### src/rtl/des_in_loader.sv
// des_in_loader: byte-stream front end for the DES initial-permutation stage.
// Collects eight plaintext bytes into a 64-bit block, holds ip_start with a
// frozen block until the IP stage answers on ip_ready, then waits for ip_ready
// to drop before it accepts the next block.
//
// Optional feature: define DES_LOADER_TIMEOUT_EN to bound the wait in START to
// TIMEOUT_CYCLES cycles. On expiry err pulses and the block is abandoned.
// Without the macro START waits forever and err is tied low.
//
// Ports:
//   clk, rst_n         clock, asynchronous active-low reset
//   in_valid/in_data   plaintext byte stream, first byte of a block first
//   in_ready           high while a byte can be accepted (FILL only)
//   flush              discards a partially filled block (FILL only)
//   des_in[1:64]       assembled block, bit 1 = MSB of the first byte
//   ip_start/ip_ready  request/completion handshake with the IP stage
//   blk_done           one-cycle pulse per block handed off
//   blk_cnt            count of completed blocks, wraps at 16 bits
//   err                one-cycle pulse on START timeout
module des_in_loader #(
  parameter int unsigned TIMEOUT_CYCLES = 15
) (
  input  logic        clk,
  input  logic        rst_n,
  input  logic        in_valid,
  input  logic [7:0]  in_data,
  output logic        in_ready,
  input  logic        flush,
  output logic [1:64] des_in,
  output logic        ip_start,
  input  logic        ip_ready,
  output logic        blk_done,
  output logic [15:0] blk_cnt,
  output logic        err
);

  localparam int unsigned BYTE_W = 8;
  localparam int unsigned CNT_W  = 3;

  typedef enum logic [1:0] {
    S_IDLE    = 2'd0,
    S_FILL    = 2'd1,
    S_START   = 2'd2,
    S_RELEASE = 2'd3
  } state_e;

  state_e             state_q,    state_d;
  logic [CNT_W-1:0]   byte_cnt_q, byte_cnt_d;
  logic [1:64]        des_in_q,   des_in_d;
  logic               ip_start_q, ip_start_d;
  logic               blk_done_q, blk_done_d;
  logic [15:0]        blk_cnt_q,  blk_cnt_d;
  logic               err_q,      err_d;
  logic               to_expire_c;

`ifdef DES_LOADER_TIMEOUT_EN
  // Counter holds the number of START cycles already spent without ip_ready.
  localparam int unsigned TO_W = (TIMEOUT_CYCLES > 1) ? $clog2(TIMEOUT_CYCLES) : 1;
  logic [TO_W-1:0] to_cnt_q, to_cnt_d;
  assign to_expire_c = (to_cnt_q == TO_W'(TIMEOUT_CYCLES - 1));
`else
  assign to_expire_c = 1'b0;
  // TIMEOUT_CYCLES only matters when the timeout is compiled in.
  if (TIMEOUT_CYCLES == 0) begin : g_timeout_unused
  end
`endif

  // Byte acceptance is decoded straight from the state register.
  assign in_ready = (state_q == S_FILL);
  assign des_in   = des_in_q;
  assign ip_start = ip_start_q;
  assign blk_done = blk_done_q;
  assign blk_cnt  = blk_cnt_q;
  assign err      = err_q;

  // Next-state and next-output logic.
  always_comb begin
    state_d    = state_q;
    byte_cnt_d = byte_cnt_q;
    des_in_d   = des_in_q;
    ip_start_d = ip_start_q;
    blk_done_d = 1'b0;
    blk_cnt_d  = blk_cnt_q;
    err_d      = 1'b0;
`ifdef DES_LOADER_TIMEOUT_EN
    to_cnt_d   = to_cnt_q;
`endif
    unique case (state_q)
      S_IDLE: state_d = S_FILL;
      S_FILL: begin
        // flush wins over a simultaneous byte, which is dropped
        if (flush) begin
          byte_cnt_d = '0;
        end else if (in_valid) begin
          for (int n = 0; n < 8; n++) begin
            if (byte_cnt_q == CNT_W'(n)) des_in_d[BYTE_W*n+1 +: BYTE_W] = in_data;
          end
          byte_cnt_d = byte_cnt_q + CNT_W'(1);
          if (byte_cnt_q == CNT_W'(7)) begin
            state_d    = S_START;
            ip_start_d = 1'b1;
`ifdef DES_LOADER_TIMEOUT_EN
            to_cnt_d   = '0;
`endif
          end
        end
      end
      S_START: begin
        // ip_ready on the expiry edge still counts as success
        if (ip_ready) begin
          ip_start_d = 1'b0;
          blk_done_d = 1'b1;
          blk_cnt_d  = blk_cnt_q + 16'd1;
          state_d    = S_RELEASE;
        end else if (to_expire_c) begin
          ip_start_d = 1'b0;
          err_d      = 1'b1;
          state_d    = S_RELEASE;
        end
`ifdef DES_LOADER_TIMEOUT_EN
        else begin
          to_cnt_d = to_cnt_q + TO_W'(1);
        end
`endif
      end
      S_RELEASE: begin
        // wait for the stage to drop ip_ready so it cannot complete the next block
        if (!ip_ready) state_d = S_FILL;
      end
      default: state_d = S_IDLE;
    endcase
  end

  // State and output registers.
  always_ff @(posedge clk or negedge rst_n) begin
    if (!rst_n) begin
      state_q    <= S_IDLE;
      byte_cnt_q <= '0;
      des_in_q   <= '0;
      ip_start_q <= 1'b0;
      blk_done_q <= 1'b0;
      blk_cnt_q  <= '0;
      err_q      <= 1'b0;
`ifdef DES_LOADER_TIMEOUT_EN
      to_cnt_q   <= '0;
`endif
    end else begin
      state_q    <= state_d;
      byte_cnt_q <= byte_cnt_d;
      des_in_q   <= des_in_d;
      ip_start_q <= ip_start_d;
      blk_done_q <= blk_done_d;
      blk_cnt_q  <= blk_cnt_d;
      err_q      <= err_d;
`ifdef DES_LOADER_TIMEOUT_EN
      to_cnt_q   <= to_cnt_d;
`endif
    end
  end

endmodule

### config.mk
export PLATFORM = ihp-sg13g2
export DESIGN_NAME = des_in_loader
export DESIGN_NICKNAME = d
export VERILOG_FILES = /design/src/rtl/des_in_loader.sv
export SDC_FILE = /design/constraint.sdc
export NUM_CORES = 1
export LEC_CHECK = 0
export BUFFER_PORTS_ARGS = -buffer_cell sg13g2_buf_2
export CELL_PAD_IN_SITES_DETAIL_PLACEMENT = 1
export CELL_PAD_IN_SITES_GLOBAL_PLACEMENT = 1
export CORE_MARGIN = 24
export CORE_UTILIZATION = 40
export DETAILED_ROUTE_END_ITERATION = 10
export HOLD_SLACK_MARGIN = 0.15
export PLACE_DENSITY_LB_ADDON = 0.08
export SKIP_LAST_GASP = 1
export SLEW_MARGIN = 25
export SYNTH_ARGS = -nofsm -noshare
export SYNTH_HDL_FRONTEND = slang
export SYNTH_SLANG_ARGS = --single-unit
export TNS_END_PERCENT = 5
### constraint.sdc
create_clock -name clk -period 1.07 [get_ports clk]
set_input_delay 0.214 -clock clk [delete_from_list [all_inputs] [get_ports clk]]
set_output_delay 0.214 -clock clk [all_outputs]
set_load 0.005 [all_outputs]
==> results.md <==
• **result of the run** finished with violations
• **violations in the final reports** max-fanout violations, negative setup slack
• **arrival time of data at the critical path endpoint** 1320 ps
• **path class of the lowest-slack min-delay path** in2reg
• **setup repair after global routing missed its margin** true
• **placeable core region** 15100 µm²
• **fraction of final layout cells sized beyond drive strength 1** 34.8%
• **Metal4 layer wire length in the routed design** 10 µm
• **vias in the first global route** 2712
• **IO buf count** 95
• **Rows** 32
• **number of stages on the worst hold path** 4
• **Tap Cells** 0
• **via density per instance** 5.69
• **Die Footprint** 30000 µm²
• **worst r2r path cells** 7
• **WHS Endpoint** byte_cnt_q[0]$_DFFE_PN0P_
• **FF-to-FF End** des_in[10]$_DFFE_PN0P_
• **dominant cell by count in the synthesized netlist** sg13g2_dfrbpq_1
• **number of top-level design ports** 97
• **synthesized netlist cell count** 230
• **critical register-to-register path startpoint** state_q[1]$_DFFE_PN0P_
• **maximum clock frequency** 0.905 GHz
• **Synth warnings** 1
• **worst path setup slack after routing** -35.3 ps
• **die height** 173 µm
• **Synth Area per Inst** 27.3 µm²
• **DRT antenna net count** 0
• **CP max FO** 8
• **worst-case headroom to the max-slew limit** 90.5%
• **ys flop type** sg13g2_dfrbpq_1
• **fraction of the mapped netlist area in compound gates** 1.56%
• **maximum vdd ir drop** 0.0123 V
• **share of synthesized cell area in and, or, nand and nor gates** 6.80%
• **area leader, netlist** sg13g2_dfrbpq_1
• **largest net degree at the start of global routing** 17
• **total CTS buffers** 17
• **Total Routed Length** 13.4 mm
• **Largest stage delay, worst path** 190 ps
• **Clock transition at path regs** 40 ps
• **worst hold path startpoint** in_valid
• **wire length of the first global-routing pass** 20.5 mm
• **register-to-register setup slack** -40 ps
• **starting density of the core** 41.6%
• **syn_nets** 243
• **Metal2 routed wirelength after detailed routing** 7.36 mm
• **number of clock sinks** 87
• **leading cell types by total area after synthesis** sg13g2_dfrbpq_1 68%, sg13g2_mux2_1 19%, sg13g2_xnor2_1 3.2%
• **Fin. Hold Viols** 0
• **sequential share of the synthesized area** 67.9%
• **CTS max path bufs** 2
• **pins over their fanout limit** 1
• **cell chain of the critical path** nand2b_2, inv_4, nand3_1, buf_2, nor3_2, buf_8, mux2_1
• **number of setup violations in the final report** 10
• **number of antenna repair diodes** 0
• **combinational family with the most area after synthesis** multiplexers
• **Crit path max-delay family** simple AND/OR/NAND/NOR gates
• **top cells by instance count after synthesis** 87 x sg13g2_dfrbpq_1, 64 x sg13g2_mux2_1, 14 x sg13g2_xnor2_1
• **total congestion overflow** 0
• **total routing usage reported by global routing** 6.12%
• **number of buffer and inverter instances along the worst setup path** 3
• **Leak** 460 nW
• **fin area** 8300 µm²
• **chip width** 173 µm
• **multiplexer fraction of the synthesized cell area** 18.5%
• **fraction of synthesized cell area taken by the top area cell type** 67.9%
• **kind of start point of the critical path** register
• **Clock Skew** 2.73 ps
• **cell at the slowest stage of the critical path** sg13g2_dfrbpq_2
• **period utilisation layout** 103%
• **shortest clock period the worst path allows after layout** 1110 ps
• **wire length per cell** 32.5 µm
• **distinct cell type count of the synthesized netlist** 29
• **endpoint type of the worst setup path** register
• **H-tree Lvls** 4
• **max-slew violations** 0
• **post-synth design cell area** 6270 µm²
• **number of detailed-route iterations in the first pass** 4
• **initial antenna violation count** 0
• **Worst-Skew Late Latency** 330 ps
• **total via count in the routed design** 2338
• **slew at the pin closest to its max-slew limit** 239 ps
• **GP Congestion** 0.533
• **synthesized flop and latch total** 87
• **net total in the final layout** 417
• **Area Growth Syn to Fin** 32.3%
• **detailed-routed wire length on Metal3** 6.01 mm
• **DP Area** 7640 µm²
• **Setup Crit Path Kind** reg2reg
• **number of violations reported at the end of detailed-routing iteration 0** 72
• **XOR/XNOR Fraction of Synth Area** 3.70%
• **total power divided by cell area** 931 nW/µm²
• **remaining routing DRC violations** 0
• **required time at the worst-slack endpoint** 1280 ps
• **clock tree root driver cell** sg13g2_buf_4
• **Detailed Place HPWL** 10.3 mm
• **clock tree from TritonCTS** done
• **Max Cap Viol** 0
• **worst slack at placement** -67.2 ps
## cells by family after synthesis
kind of cell              count (synthesis)
other                                     1
and+or+nand+nor                          41
xor gates and xnor gates                 16
muxes                                    64
AOI/OAI and AO/OA                        10
DFF                                      87
buffers and inverters                    11
## metal layers
layer   part of all wire (%)  track usage, %
Metal2                    55            15.0
Metal5                     0               0
Metal4                 0.075               0
Metal3                    45            10.0
## repair_timing
item / 4_1_cts / 5_1_grt
hold buffers: 7 / 3
setup buffers: 0 / 3
endpoints found under the setup margin: 20 / 52
gates cloned: 0 / 0
pin swaps: 1 / 2
hold endpoints to repair: 39 / 10
resized for setup: 0 / 4
## worst reg2reg max path, stage by stage, from the launching register on
cell and delay (ps):
sg13g2_dfrbpq_2 190, sg13g2_nand2b_2 140, sg13g2_inv_4 40, sg13g2_nand3_1 110, sg13g2_buf_2 120, sg13g2_nor3_2 120
sg13g2_buf_8 120, sg13g2_mux2_1 160
## through the flow
step                      util (%)  std cells  hold slack [ps]  TNS (ps)  power, mW
after floorplan                  -        230              268      -848       5.27
after global placement        50.5        370              272      -280       5.76
after detailed placement      50.6        372              273      -593       5.77
after CTS                     54.3        405              134     -84.1       7.79
after global routing          55.0        411              227     -1980       8.00
final                         55.0        411              226      -283       7.72
## flip-flops by register name (all words and copies together), names as in the netlist
register	count
blk_cnt	16
ip_start	1
des_in	64
blk_done	1
byte_cnt_q	3
state_q	2
## where the power goes
part           total, mW  switching [mW]  internal [mW]
logic              0.716           0.285          0.431
registers           5.02           0.131           4.89
clock network       1.99           0.834           1.15
total               7.72            1.25           6.47
## area by class of cell
| class | instances | area, µm² |
|---|---|---|
| tie | 1 | 7.26 |
| sequential | 87 | 4260 |
| clock buffer | 17 | 392 |
| inverter | 6 | 38.1 |
| timing repair buffer | 160 | 1630 |
| fill | 889 | 6800 |
| multi-input combinational | 131 | 1920 |
| clock inverter | 9 | 49.0 |
## layout by cell type, fill, tap and decap left out, drive strengths merged, types with 3 or more instances in the layout
master / Yosys / final
buf: 5 / 167
dfrbpq: 87 / 87
mux2: 64 / 64
inv: 6 / 15
xnor2: 14 / 14
dlygate4sd3: 0 / 10
nand2: 9 / 9
nand3: 7 / 7
o21ai: 6 / 6
nor3: 5 / 5
nor2: 4 / 4
nand2b: 3 / 3
## how the worst max path moves through the flow
stage / depth (start not counted) / from / endpoint
5_1_grt: 7 / state_q[1]$_DFFE_PN0P_ / des_in[10]$_DFFE_PN0P_
3_3_place_gp: 6 / ip_ready / blk_cnt[12]$_DFFE_PN0P_
6_report: 7 / state_q[1]$_DFFE_PN0P_ / des_in[10]$_DFFE_PN0P_
4_1_cts: 6 / state_q[1]$_DFFE_PN0P_ / des_in[62]$_DFFE_PN0P_
3_5_place_dp: 6 / ip_ready / blk_cnt[12]$_DFFE_PN0P_
2_1_floorplan: 5 / state_q[1]$_DFFE_PN0P_ / des_in[10]$_DFFE_PN0P_
Note: power is estimated with default switching activity, not from simulation.
